$ cat src/rtl/dmem_arbiter_if.sv
// Bus bundle between the data-memory arbiter, its two requesters and the memory.
// Counter signals exist only when DMEM_ARB_STATS_EN is defined.
interface dmem_arbiter_if #(
  parameter int unsigned ADDR_W = 16,
  parameter int unsigned DATA_W = 32
);
  logic              cpu_req;
  logic              cpu_we;
  logic [ADDR_W-1:0] cpu_addr;
  logic [DATA_W-1:0] cpu_wdata;
  logic              cpu_gnt;
  logic              cpu_rvalid;
  logic [DATA_W-1:0] cpu_rdata;

  logic              host_req;
  logic              host_we;
  logic [ADDR_W-1:0] host_addr;
  logic [DATA_W-1:0] host_wdata;
  logic              host_lock;
  logic              host_gnt;
  logic              host_rvalid;
  logic [DATA_W-1:0] host_rdata;

  logic              mem_en;
  logic              mem_we;
  logic [ADDR_W-1:0] mem_addr;
  logic [DATA_W-1:0] mem_wdata;
  logic [DATA_W-1:0] mem_rdata;

`ifdef DMEM_ARB_STATS_EN
  logic [31:0]       cpu_grant_cnt;
  logic [31:0]       host_grant_cnt;
  logic [31:0]       conflict_cnt;
`endif

  // Arbiter side.
  modport slave (
    input  cpu_req, cpu_we, cpu_addr, cpu_wdata,
    output cpu_gnt, cpu_rvalid, cpu_rdata,
    input  host_req, host_we, host_addr, host_wdata, host_lock,
    output host_gnt, host_rvalid, host_rdata,
    output mem_en, mem_we, mem_addr, mem_wdata,
    input  mem_rdata
`ifdef DMEM_ARB_STATS_EN
    ,
    output cpu_grant_cnt, host_grant_cnt, conflict_cnt
`endif
  );

  // Requester / memory side.
  modport master (
    output cpu_req, cpu_we, cpu_addr, cpu_wdata,
    input  cpu_gnt, cpu_rvalid, cpu_rdata,
    output host_req, host_we, host_addr, host_wdata, host_lock,
    input  host_gnt, host_rvalid, host_rdata,
    input  mem_en, mem_we, mem_addr, mem_wdata,
    output mem_rdata
`ifdef DMEM_ARB_STATS_EN
    ,
    input  cpu_grant_cnt, host_grant_cnt, conflict_cnt
`endif
  );
endinterface

$ cat src/rtl/dmem_arbiter.sv
// CPU/host arbiter for the single-port data memory: CPU priority, bounded host starvation,
// host burst lock, 1-cycle read return. Optional grant counters under DMEM_ARB_STATS_EN.
module dmem_arbiter #(
  parameter int unsigned ADDR_W     = 16,
  parameter int unsigned DATA_W     = 32,
  parameter int unsigned STARVE_MAX = 4
) (
  input logic           CLOCK_50,
  input logic           rst,
  dmem_arbiter_if.slave bus
);

  typedef enum logic {OwnCpu, OwnHost} owner_e;

  localparam logic [3:0] StarveMax = 4'(STARVE_MAX);

  logic [3:0]        starve_q;
  owner_e            last_q;
  logic              rd_pend_q;
  owner_e            rd_own_q;
  logic [ADDR_W-1:0] addr_q;
  logic [DATA_W-1:0] wdata_q;
  logic [DATA_W-1:0] cpu_rdata_q;
  logic [DATA_W-1:0] host_rdata_q;

  logic              host_pri;
  logic              host_gnt;
  logic              cpu_gnt;
  logic              mem_en;
  logic              mem_we;
  logic [ADDR_W-1:0] mem_addr;
  logic [DATA_W-1:0] mem_wdata;
  logic              cpu_rvalid;
  logic              host_rvalid;

  always_comb begin
    host_pri = (starve_q == StarveMax) || ((last_q == OwnHost) && bus.host_lock);
    // Grants are forced low during reset so nothing reaches the memory.
    host_gnt = rst && bus.host_req && (!bus.cpu_req || host_pri);
    cpu_gnt  = rst && bus.cpu_req && !host_gnt;
    mem_en   = cpu_gnt || host_gnt;

    mem_we    = 1'b0;
    mem_addr  = addr_q;
    mem_wdata = wdata_q;
    if (host_gnt) begin
      mem_we    = bus.host_we;
      mem_addr  = bus.host_addr;
      mem_wdata = bus.host_wdata;
    end else if (cpu_gnt) begin
      mem_we    = bus.cpu_we;
      mem_addr  = bus.cpu_addr;
      mem_wdata = bus.cpu_wdata;
    end

    cpu_rvalid  = rd_pend_q && (rd_own_q == OwnCpu);
    host_rvalid = rd_pend_q && (rd_own_q == OwnHost);
  end

  assign bus.cpu_gnt     = cpu_gnt;
  assign bus.host_gnt    = host_gnt;
  assign bus.mem_en      = mem_en;
  assign bus.mem_we      = mem_we;
  assign bus.mem_addr    = mem_addr;
  assign bus.mem_wdata   = mem_wdata;
  assign bus.cpu_rvalid  = cpu_rvalid;
  assign bus.host_rvalid = host_rvalid;
  // Read data is the memory output passed straight through; otherwise the last value holds.
  assign bus.cpu_rdata   = cpu_rvalid  ? bus.mem_rdata : cpu_rdata_q;
  assign bus.host_rdata  = host_rvalid ? bus.mem_rdata : host_rdata_q;

  always_ff @(posedge CLOCK_50 or negedge rst) begin
    if (!rst) begin
      starve_q     <= '0;
      last_q       <= OwnCpu;
      rd_pend_q    <= 1'b0;
      rd_own_q     <= OwnCpu;
      addr_q       <= '0;
      wdata_q      <= '0;
      cpu_rdata_q  <= '0;
      host_rdata_q <= '0;
    end else begin
      if (mem_en) begin
        addr_q  <= mem_addr;
        wdata_q <= mem_wdata;
        last_q  <= host_gnt ? OwnHost : OwnCpu;
      end
      rd_pend_q <= mem_en && !mem_we;
      rd_own_q  <= host_gnt ? OwnHost : OwnCpu;
      if (cpu_rvalid) begin
        cpu_rdata_q <= bus.mem_rdata;
      end
      if (host_rvalid) begin
        host_rdata_q <= bus.mem_rdata;
      end
      if (bus.host_req && !host_gnt) begin
        if (starve_q != StarveMax) begin
          starve_q <= starve_q + 4'd1;
        end
      end else begin
        starve_q <= '0;
      end
    end
  end

`ifdef DMEM_ARB_STATS_EN
  logic [31:0] cpu_cnt_q;
  logic [31:0] host_cnt_q;
  logic [31:0] conf_cnt_q;

  always_ff @(posedge CLOCK_50 or negedge rst) begin
    if (!rst) begin
      cpu_cnt_q  <= '0;
      host_cnt_q <= '0;
      conf_cnt_q <= '0;
    end else begin
      if (cpu_gnt) begin
        cpu_cnt_q <= cpu_cnt_q + 32'd1;
      end
      if (host_gnt) begin
        host_cnt_q <= host_cnt_q + 32'd1;
      end
      if (bus.cpu_req && bus.host_req) begin
        conf_cnt_q <= conf_cnt_q + 32'd1;
      end
    end
  end

  assign bus.cpu_grant_cnt  = cpu_cnt_q;
  assign bus.host_grant_cnt = host_cnt_q;
  assign bus.conflict_cnt   = conf_cnt_q;
`endif

endmodule

$ cat src/flat_wrapper.sv
// flat-port wrapper written by rule: the top's interface ports become plain ports
module dmem_arbiter_flat 
#(
  parameter int unsigned ADDR_W     = 16,
  parameter int unsigned DATA_W     = 32,
  parameter int unsigned STARVE_MAX = 4
)
  (CLOCK_50, rst, bus_cpu_req, bus_cpu_we, bus_cpu_addr, bus_cpu_wdata, bus_cpu_gnt, bus_cpu_rvalid, bus_cpu_rdata, bus_host_req, bus_host_we, bus_host_addr, bus_host_wdata, bus_host_lock, bus_host_gnt, bus_host_rvalid, bus_host_rdata, bus_mem_en, bus_mem_we, bus_mem_addr, bus_mem_wdata, bus_mem_rdata);
  dmem_arbiter_if #(.ADDR_W(ADDR_W), .DATA_W(DATA_W)) bus_i ();
  input logic CLOCK_50;
  input logic rst;
  input wire logic [$bits(bus_i.cpu_req)-1:0] bus_cpu_req;
  input wire logic [$bits(bus_i.cpu_we)-1:0] bus_cpu_we;
  input wire logic [$bits(bus_i.cpu_addr)-1:0] bus_cpu_addr;
  input wire logic [$bits(bus_i.cpu_wdata)-1:0] bus_cpu_wdata;
  output wire logic [$bits(bus_i.cpu_gnt)-1:0] bus_cpu_gnt;
  output wire logic [$bits(bus_i.cpu_rvalid)-1:0] bus_cpu_rvalid;
  output wire logic [$bits(bus_i.cpu_rdata)-1:0] bus_cpu_rdata;
  input wire logic [$bits(bus_i.host_req)-1:0] bus_host_req;
  input wire logic [$bits(bus_i.host_we)-1:0] bus_host_we;
  input wire logic [$bits(bus_i.host_addr)-1:0] bus_host_addr;
  input wire logic [$bits(bus_i.host_wdata)-1:0] bus_host_wdata;
  input wire logic [$bits(bus_i.host_lock)-1:0] bus_host_lock;
  output wire logic [$bits(bus_i.host_gnt)-1:0] bus_host_gnt;
  output wire logic [$bits(bus_i.host_rvalid)-1:0] bus_host_rvalid;
  output wire logic [$bits(bus_i.host_rdata)-1:0] bus_host_rdata;
  output wire logic [$bits(bus_i.mem_en)-1:0] bus_mem_en;
  output wire logic [$bits(bus_i.mem_we)-1:0] bus_mem_we;
  output wire logic [$bits(bus_i.mem_addr)-1:0] bus_mem_addr;
  output wire logic [$bits(bus_i.mem_wdata)-1:0] bus_mem_wdata;
  input wire logic [$bits(bus_i.mem_rdata)-1:0] bus_mem_rdata;
  assign bus_i.cpu_req = bus_cpu_req;
  assign bus_i.cpu_we = bus_cpu_we;
  assign bus_i.cpu_addr = bus_cpu_addr;
  assign bus_i.cpu_wdata = bus_cpu_wdata;
  assign bus_cpu_gnt = bus_i.cpu_gnt;
  assign bus_cpu_rvalid = bus_i.cpu_rvalid;
  assign bus_cpu_rdata = bus_i.cpu_rdata;
  assign bus_i.host_req = bus_host_req;
  assign bus_i.host_we = bus_host_we;
  assign bus_i.host_addr = bus_host_addr;
  assign bus_i.host_wdata = bus_host_wdata;
  assign bus_i.host_lock = bus_host_lock;
  assign bus_host_gnt = bus_i.host_gnt;
  assign bus_host_rvalid = bus_i.host_rvalid;
  assign bus_host_rdata = bus_i.host_rdata;
  assign bus_mem_en = bus_i.mem_en;
  assign bus_mem_we = bus_i.mem_we;
  assign bus_mem_addr = bus_i.mem_addr;
  assign bus_mem_wdata = bus_i.mem_wdata;
  assign bus_i.mem_rdata = bus_mem_rdata;
  dmem_arbiter #(.ADDR_W(ADDR_W), .DATA_W(DATA_W), .STARVE_MAX(STARVE_MAX)) u_core (.CLOCK_50(CLOCK_50), .rst(rst), .bus(bus_i));
endmodule
$ cat config.mk
export PLATFORM = ihp-sg13g2
export DESIGN_NAME = dmem_arbiter_flat
export DESIGN_NICKNAME = d
export VERILOG_FILES = /design/src/rtl/dmem_arbiter_if.sv /design/src/rtl/dmem_arbiter.sv /design/src/flat_wrapper.sv
export SDC_FILE = /design/constraint.sdc
export NUM_CORES = 1
export LEC_CHECK = 0
export BUFFER_PORTS_ARGS = -buffer_cell sg13g2_buf_4
export CAP_MARGIN = 15
export CORE_AREA = 22 22 176 179
export DETAILED_ROUTE_END_ITERATION = 16
export DIE_AREA = 0 0 198 201
export PLACE_DENSITY = 0.79
export RECOVER_POWER = 25
export SYNTH_ARGS = -nofsm -noshare
export SYNTH_HDL_FRONTEND = slang
export SYNTH_SLANG_ARGS = --single-unit
$ cat constraint.sdc
create_clock -name CLOCK_50 -period 1.1 [get_ports CLOCK_50]
set_input_delay 0.11 -clock CLOCK_50 [delete_from_list [all_inputs] [get_ports CLOCK_50]]
set_output_delay 0.11 -clock CLOCK_50 [all_outputs]
set_load 0.05 [all_outputs]
==> run_results.csv, run 1 <==
group,metric,value,unit
run_status,outcome,"complete, but fails checks",
run_status,violations,"fanout limit, setup timing",
cells_and_area,final_cells,963,
timing,relSlewSlack,0.886,
synth,ys.flop_type,"dfrbpq_1",
synth,yosysSeqAreaShare,0.555,
cells_and_area,layout_commonest_cell,"buf_1",
timing,timing.final.crit_share,1.46,
worst_setup_path,rrSetupSlack,-0.17,ns
timing,drv_fanout,1,
global_route,grt_usage,0.119,
floorplanning,dieWidth,198,µm
placement,placed_area,0.0149,mm²
placement,place_inst,733,
cells_and_area,synthToLayoutAreaGrowth,93.6,%
floorplanning,io_pins,253,
worst_hold_path,hold_start,"bus_cpu_req",
clock_network,cts_buffers,49,
cells_and_area,diodes,0,
global_route,grt_pass1_wl,50900,µm
synth,yosysTopAreaCell,"dfrbpq_1",
worst_setup_path,start_kind,"flop",
power_and_ir_drop,ir_worst_vdd,11.4,mV
timing,fin_ws,-0.502,ns
worst_hold_path,hold_end,"u_core.last_q",
placement,dp_hpwl,21900,µm
timing,slew_viol_final,0,
worst_setup_path,cp.required,0.99,ns
worst_setup_path,slowest_stage,"mux2_2",
floorplanning,fp.dieH,201,µm
worst_setup_path,rr_endpoint,"u_core.addr_q[11]",
routing,avgViaCountPerCell,5.91,
placement,pre_cts_ws,-0.0897,ns
synth,synth_nets,535,
clock_network,cts_tree,"done",
floorplanning,core_area,0.0238,mm²
worst_setup_path,critPathCaptureType,"output port",
synth,postSynthRegisterBits,119,
power_and_ir_drop,p_per_area,1020,mW/mm²
power_and_ir_drop,power,20600,µW
clock_network,clk_latency,0.37,ns
cells_and_area,fin_util,0.854,
timing,setup_viol,160,
cells_and_area,final_nets,1090,
placement,gp_congestion,0.615,
floorplanning,initial_core_util,0.441,
clock_network,cts_buffer_depth,3,
cells_and_area,final_layout_size_suffix_gt1_frac,0.477,
routing,wl_per_cell,40.2,µm
synth,syn_avg_cell_area,26.3,µm²
placement,numPortBuffers,252,
routing,drcViolationCount,0,
clock_network,clk_pin_slew,0.03,ns
routing,vias,5693,
global_route,grt_pass1_vias,5747,
clock_network,clock_sinks,119,
global_route,antenna_found_initial,0,
synth,synthTopCellsByArea,"dfrbpq_1, mux2_1, buf_8",
timing,skew,0.00970,ns
worst_setup_path,cpPeakStageDelay,0.19,ns
timing,fin_crit,1.60,ns
worst_setup_path,reg2regPathDepth,9,
floorplanning,taps,0,
synth,yosysTopAreaCellShare,0.555,
global_route,grt_max_degree,17,
synth,synthCells,400,
floorplanning,row_count,41,
cells_and_area,layout_common_cells,"buf_1, buf_8, buf_4",
routing,postRouteAntennaNets,0,
clock_network,clockRootBuffer,"buf_8",
worst_setup_path,path_cells,"nor2b_2 -> a221oi_1 -> or2_2 -> buf_8 -> buf_8 -> mux2_2 -> buf_8",
timing,final-hold-violation-count,0,
synth,synth_cell_type_count,25,
worst_hold_path,whs_path_depth,3,
synth,synth_warnings,1,
global_route,grt.overflow.total,0,
worst_hold_path,worstHoldPathType,"primary input to flop",
run,maxCapViolCount,0,
synth,syn_area,0.0105,mm²
floorplanning,die_area,0.0398,mm²
worst_setup_path,worstSetupPathType,"flop to output port",
timing,rsz0062_at_grt,"yes",
worst_setup_path,r2r-start,"u_core.starve_q[2]",
power_and_ir_drop,leakagePower,0.532,µW
routing,drt-total-wl,38700,µm
worst_setup_path,critPathMaxFanout,7,
timing,worst_pin_slew,0.286,ns
worst_setup_path,path_common_cell,"buf_8",
timing,fmax,624,MHz
routing,first_pass_iters,4,
clock_network,htreeDepth,5,
cells_and_area,final_area,0.0203,mm²
routing,drt_iter0_drc,414,
worst_setup_path,cp.arrival,1.49,ns
## cells by family after synthesis
family,synth area share
XOR/XNOR,0.00414
AND/OR/NAND/NOR,0.0221
AO/OA/AOI/OAI,0.00915
multiplexers,0.361
buffers and inverters,0.0492
flip-flops,0.555
## area by class of cell
type                       instances  area, µm²
timing repair buffer             531       8540
sequential                       119       5840
multi-input combinational        247       4330
fill                             618       3470
clock buffer                      50       1510
inverter                           7       70.8
clock inverter                     9       49.0
## worst max path at each step
stage                  startpoint                end  slack [ns]  cells after the start
3_5_place_dp   u_core.starve_q[2]   bus_mem_wdata[0]       -0.09                      7
2_1_floorplan  u_core.starve_q[2]    bus_mem_addr[0]       -0.08                      7
3_3_place_gp   u_core.starve_q[2]   bus_mem_addr[14]       -0.06                      7
6_report       u_core.starve_q[2]  bus_mem_wdata[27]       -0.50                      7
5_1_grt        u_core.starve_q[2]  bus_mem_wdata[27]       -0.57                      7
4_1_cts        u_core.starve_q[2]  bus_mem_wdata[26]       -0.46                      7
## flip-flops by register name (all words and copies together) (netlist names)
register             count
u_core.starve_q          4
u_core.addr_q           16
u_core.host_rdata_q     32
u_core.last_q            1
u_core.rd_own_q          1
u_core.wdata_q          32
u_core.cpu_rdata_q      32
u_core.rd_pend_q         1
## stage by stage
step | hold WS, ns | TNS [ns]
floorplan | 0.191 | -2.00
global placement | 0.276 | -2.22
detailed placement | 0.274 | -4.50
CTS | 0.0286 | -33.52
global route | 0.0252 | -50.57
finish | 0.0397 | -41.79
## cell usage after synthesis, types with 2 or more instances
library cell / number
nor2_1: 4
a21oi_1: 4
and2_1: 2
buf_16: 4
xor2_1: 2
nand3_1: 4
buf_1: 15
buf_8: 8
mux2_2: 8
nand2_1: 6
o21ai_1: 5
dfrbpq_1: 119
inv_1: 7
mux2_1: 200
nand4_1: 2
## repair_timing
item | CTS | global route
endpoints found under the setup margin | 142 | 161
hold buffers | 61 | 0
endpoints found under the hold margin | 64 | 0
pin swaps | 1 | 1
setup buffers | 68 | 49
resized for setup | 184 | 62
## worst max-delay path, delay by kind of cell (launching register included)
kind	cells	cell delay (ns)
compound gates	1	0.18
buf+inv	3	0.32
flops	1	0.18
mux	1	0.19
simple gates	2	0.27
## layer usage
metal / up-vias / part of all wire / track usage / routed length (µm)
Metal1: 2665 / - / - / -
Metal2: 2795 / 0.56 / 0.324 / 21800
Metal3: 233 / 0.39 / 0.166 / 15200
Metal4: 0 / 0.045 / 0.00833 / 1730
Metal5: - / 0 / 0 / 0
## power by group
group          internal [µW]  total, µW  switching (µW)
sequential              7070       7330             256
combinational           3660       7080            3420
clock                   4340       6240            1900
total                  15100      20600            5570
No activity file was read; power rests on OpenSTA's default activity.
==> inputs of run 2 (changes only) <==
SKIP_CTS_REPAIR_TIMING = 1   (was unset)
==> run 2 against run 1 <==
Net effect: the run still ends with fanout limit, setup timing unresolved; flip-flop and latch count unchanged; wire length decreased by 9.5%; final cell count decreased by 4.2%; register-to-register slack improved by 0.05 ns; critical path depth unchanged; first-iteration DRC count decreased by 22%; clock-buffer cell count unchanged; sequential power about the same; final area decreased by 2.9%; utilization decreased by 2.4 points; critical endpoint is now bus_mem_addr[0]; highest routed layer unchanged.
==> run_results.csv, run 2 (synthesis results as in run 1) <==
group,metric,value,unit
run_status,outcome,"complete, but fails checks",
run_status,violations,"fanout limit, setup timing",
cells_and_area,diodes,0,
timing,slew_viol_final,0,
routing,wl_per_cell,38.0,µm
floorplanning,row_count,41,
timing,fmax,631,MHz
placement,placed_area,0.0149,mm²
clock_network,cts_buffers,49,
routing,vias,5288,
floorplanning,taps,0,
timing,relSlewSlack,0.888,
worst_setup_path,rr_endpoint,"u_core.addr_q[5]",
global_route,grt.overflow.total,0,
global_route,antenna_found_initial,0,
cells_and_area,final_area,0.0198,mm²
cells_and_area,final_layout_size_suffix_gt1_frac,0.472,
placement,gp_congestion,0.615,
power_and_ir_drop,leakagePower,0.555,µW
clock_network,clockRootBuffer,"buf_8",
worst_setup_path,r2r-start,"u_core.starve_q[2]",
clock_network,cts_tree,"done",
global_route,grt_pass1_wl,39300,µm
global_route,grt_usage,0.0895,
floorplanning,io_pins,253,
routing,drcViolationCount,0,
cells_and_area,fin_util,0.830,
clock_network,clock_sinks,119,
timing,drv_fanout,1,
clock_network,clk_latency,0.36,ns
worst_setup_path,rrSetupSlack,-0.12,ns
worst_setup_path,reg2regPathDepth,7,
worst_setup_path,critPathMaxFanout,8,
timing,setup_viol,151,
cells_and_area,layout_commonest_cell,"buf_4",
power_and_ir_drop,power,20100,µW
cells_and_area,final_nets,1050,
global_route,grt_max_degree,17,
floorplanning,core_area,0.0238,mm²
timing,final-hold-violation-count,0,
worst_setup_path,cp.required,0.99,ns
run,maxCapViolCount,0,
timing,fin_ws,-0.485,ns
clock_network,clk_pin_slew,0.03,ns
timing,fin_crit,1.58,ns
timing,timing.final.crit_share,1.44,
worst_hold_path,hold_end,"u_core.last_q",
placement,dp_hpwl,21900,µm
clock_network,cts_buffer_depth,3,
cells_and_area,synthToLayoutAreaGrowth,88.0,%
floorplanning,die_area,0.0398,mm²
clock_network,htreeDepth,5,
placement,pre_cts_ws,-0.0897,ns
power_and_ir_drop,ir_worst_vdd,16.2,mV
timing,worst_pin_slew,0.281,ns
floorplanning,dieWidth,198,µm
global_route,grt_pass1_vias,4929,
worst_hold_path,hold_start,"bus_cpu_req",
floorplanning,fp.dieH,201,µm
routing,avgViaCountPerCell,5.73,
routing,postRouteAntennaNets,0,
worst_setup_path,cp.arrival,1.47,ns
worst_hold_path,whs_path_depth,3,
routing,drt-total-wl,35100,µm
routing,drt_iter0_drc,324,
floorplanning,initial_core_util,0.441,
worst_setup_path,critPathCaptureType,"output port",
worst_hold_path,worstHoldPathType,"primary input to flop",
timing,rsz0062_at_grt,"yes",
cells_and_area,largest_registers,"u_core.cpu_rdata_q (32), u_core.host_rdata_q (32), u_core.wdata_q (32)",
cells_and_area,layout_common_cells,"buf_4, buf_8, mux2_1",
worst_setup_path,start_kind,"flop",
worst_setup_path,worstSetupPathType,"flop to output port",
timing,skew,0.0106,ns
placement,numPortBuffers,252,
routing,first_pass_iters,4,
power_and_ir_drop,p_per_area,1020,mW/mm²
## run 2: changes by cell type in the layout (fill, tap and decap cells not counted), moves of 6 or more
| cell | before | now |
|---|---|---|
| mux2_1 | 123 | 139 |
| buf_8 | 161 | 155 |
| buf_4 | 149 | 158 |
| buf_16 | 41 | 33 |
| mux2_2 | 85 | 69 |
| buf_1 | 162 | 115 |
| dlygate4sd3_1 | 61 | 72 |
## run 2: area by class of cell
cell class              instances  area, µm²
inverters                       7       54.4
clock inverters                 9       49.0
repair buffers                491       8020
flip-flops and latches        119       5840
fillers                       659       4050
multi-input cells             247       4290
clock buffers                  50       1510
## run 2: critical path, cell delays in order, from the launching register on
cell and delay [ns]:
dfrbpq_2 0.18, nor2b_2 0.08, a221oi_1 0.17, or2_2 0.18
buf_8 0.12, buf_16 0.09, mux2_2 0.18, buf_4 0.12
## run 2: report_power, final
group | internal [µW] | total, µW | switching (µW)
combinational | 3400 | 6630 | 3230
clock | 4340 | 6150 | 1820
sequential | 7070 | 7310 | 238
## run 2: how the worst max path moves through the flow
stage,endpoint,cells after the start,slack [ns],start
floorplan,bus_mem_addr[0],7,-0.08,u_core.starve_q[2]
global placement,bus_mem_addr[14],7,-0.06,u_core.starve_q[2]
detailed placement,bus_mem_wdata[0],7,-0.09,u_core.starve_q[2]
CTS,bus_mem_wdata[0],7,-0.47,u_core.starve_q[2]
global route,bus_mem_addr[0],7,-0.54,u_core.starve_q[2]
finish,bus_mem_addr[0],7,-0.48,u_core.starve_q[2]
## run 2: routing by layer
layer | wire length (µm) | up-vias | global-route usage | part of all wire
Metal1 | - | 2582 | - | -
Metal2 | 19700 | 2590 | 0.219 | 0.56
Metal3 | 14300 | 116 | 0.148 | 0.41
Metal4 | 1120 | 0 | 0 | 0.032
Metal5 | 0 | - | 0 | 0
## run 2: metrics by stage
stage | TNS [ns] | hold WS, ns | cells
floorplan | -2.00 | 0.191 | 400
global placement | -2.22 | 0.276 | 733
detailed placement | -4.50 | 0.274 | 733
CTS | -35.78 | -0.0985 | 792
global route | -46.26 | 0.0293 | 923
finish | -37.92 | 0.0435 | 923
==> inputs of run 3 (changes only) <==
SETUP_SLACK_MARGIN = 0.2   (was unset)
==> run 3 against run 2 <==
Net effect: the flow finishes with violations (hold timing, fanout limit, setup timing); via count grew 0.45%; worst hold slack worse by 0.057 ns; final cell count down 2.2%; global-route usage is 0.24 points higher; utilization down 1.9 points; clock skew shrank 0.0023 ns; sequential share of layout area increased by 0.69 points; register-to-register slack got worse by 0.15 ns; critical path type unchanged.
==> run_results.csv, run 3 (synthesis results as in run 1) <==
group,metric,value,unit
routing,vias,5312,
floorplanning,taps,0,
timing,rsz0062_at_grt,"yes",
timing,fin_ws,-0.505,ns
routing,drt_iter0_drc,314,
timing,timing.final.crit_share,1.46,
cells_and_area,diodes,0,
run,maxCapViolCount,0,
timing,fin_tns_setup,-36.93,ns
routing,first_pass_iters,5,
worst_setup_path,cp.arrival,1.49,ns
floorplanning,die_area,0.0398,mm²
timing,drv_fanout,1,
cells_and_area,layout_common_cells,"buf_8, buf_4, buf_1",
run_status,violations,"hold timing, fanout limit, setup timing",
clock_network,clk_pin_slew,0.02,ns
timing,final-hold-violation-count,9,
routing,drt-total-wl,35200,µm
timing,fin_crit,1.60,ns
cells_and_area,multiInputGateArea,0.00436,mm²
clock_network,clockRootBuffer,"buf_8",
floorplanning,core_area,0.0238,mm²
cells_and_area,final_nets,1029,
worst_setup_path,cp.required,0.99,ns
cells_and_area,final_cells,903,
worst_setup_path,reg2regPathDepth,11,
timing,worst_hold_slack,-0.0137,ns
global_route,grt_max_degree,17,
global_route,grt_pass1_vias,4997,
routing,drcViolationCount,0,
worst_hold_path,hold_end,"u_core.host_rdata_q[25]",
worst_setup_path,critPathMaxFanout,8,
power_and_ir_drop,leakagePower,0.567,µW
power_and_ir_drop,ir_worst_vdd,14.6,mV
floorplanning,fp.dieH,201,µm
clock_network,clk_latency,0.37,ns
global_route,antenna_found_initial,0,
clock_network,cts_buffer_depth,3,
power_and_ir_drop,p_per_area,1040,mW/mm²
floorplanning,initial_core_util,0.441,
placement,place_inst,726,
routing,wl_per_cell,39.0,µm
worst_hold_path,hold_start,"bus_mem_rdata[25]",
worst_hold_path,whs_path_depth,2,
worst_setup_path,rr_endpoint,"u_core.host_rdata_q[31]",
routing,metal4_length,821,µm
floorplanning,row_count,41,
timing,skew,0.00833,ns
worst_hold_path,worstHoldPathType,"primary input to flop",
cells_and_area,register_area,0.00584,mm²
cells_and_area,final_layout_size_suffix_gt1_frac,0.523,
worst_setup_path,critPathCaptureType,"output port",
global_route,grt.overflow.total,0,
cells_and_area,layout_commonest_cell,"buf_8",
timing,relSlewSlack,0.900,
routing,avgViaCountPerCell,5.88,
clock_network,htreeDepth,5,
routing,wl_metal2,19800,µm
clock_network,cts_tree,"done",
cells_and_area,synthToLayoutAreaGrowth,83.8,%
routing,route.metal3.wl,14700,µm
global_route,grt_usage,0.0919,
run_status,outcome,"complete, but fails checks",
timing,worst_pin_slew,0.252,ns
worst_setup_path,start_kind,"flop",
worst_setup_path,rrSetupSlack,-0.27,ns
routing,maxUsedRoutingLayer,"Metal4",
cells_and_area,fin_util,0.811,
clock_network,cts_buffers,49,
clock_network,clock_sinks,119,
placement,dp_hpwl,21800,µm
floorplanning,dieWidth,198,µm
global_route,grt_pass1_wl,40300,µm
worst_setup_path,r2r-start,"u_core.rd_pend_q",
cells_and_area,fill_cells,724,
routing,postRouteAntennaNets,0,
placement,gp_congestion,0.611,
floorplanning,io_pins,253,
timing,fmax,623,MHz
timing,setup_viol,156,
timing,slew_viol_final,0,
worst_setup_path,worstSetupPathType,"flop to output port",
placement,numPortBuffers,252,
cells_and_area,largest_registers,"u_core.cpu_rdata_q (32), u_core.host_rdata_q (32), u_core.wdata_q (32)",
[run 3: changes by cell type in the layout (fill, tap and decap cells not counted), sizes merged]
cell | previous run | this run
buf | 469 | 471
dlygate4sd3 | 72 | 50
[run 3: worst max-delay path by stage]
stage	from	to	slack, ns	cells after the start
2_1_floorplan	u_core.starve_q[2]	bus_mem_addr[0]	-0.08	7
3_3_place_gp	rst	u_core.wdata_q[2]	-0.08	5
3_5_place_dp	rst	u_core.wdata_q[2]	-0.09	5
4_1_cts	u_core.starve_q[2]	bus_mem_addr[10]	-0.48	7
5_1_grt	u_core.starve_q[3]	bus_mem_wdata[19]	-0.56	7
6_report	u_core.starve_q[2]	bus_mem_wdata[19]	-0.50	7
[run 3: metal layers]
layer   track usage  vias to the layer above
Metal1            -                     2537
Metal2        0.232                     2662
Metal3        0.146                      113
Metal4            0                        0
Metal5            0                        -
[run 3: layout make-up]
cell class,count,area share
clock buffer,51,0.0786
clock inverter,9,0.00254
inverter,7,0.00282
multi-input combinational,247,0.226
sequential,119,0.302
timing repair buffer,470,0.388
[run 3: per-stage QoR]
step	instance area (µm²)	power (µW)	worst slack, ns
6_report	19300	20200	-0.505
5_1_grt	19300	20700	-0.559
4_1_cts	16500	18500	-0.479
3_5_place_dp	14900	12300	-0.0949
3_3_place_gp	14900	12200	-0.0783
2_1_floorplan	10800	10300	-0.0810
[run 3: power by group]
group	internal [µW]	switching [µW]
Combinational	3480	3220
Clock	4350	1810
Sequential	7070	238
[run 3: critical path, cell delays in order (launching register included)]
cell      delay (ns)
dfrbpq_2        0.18
nor2b_2         0.09
a221oi_1        0.19
or2_2           0.17
buf_8           0.11
buf_8           0.09
mux2_2          0.20
buf_8           0.10
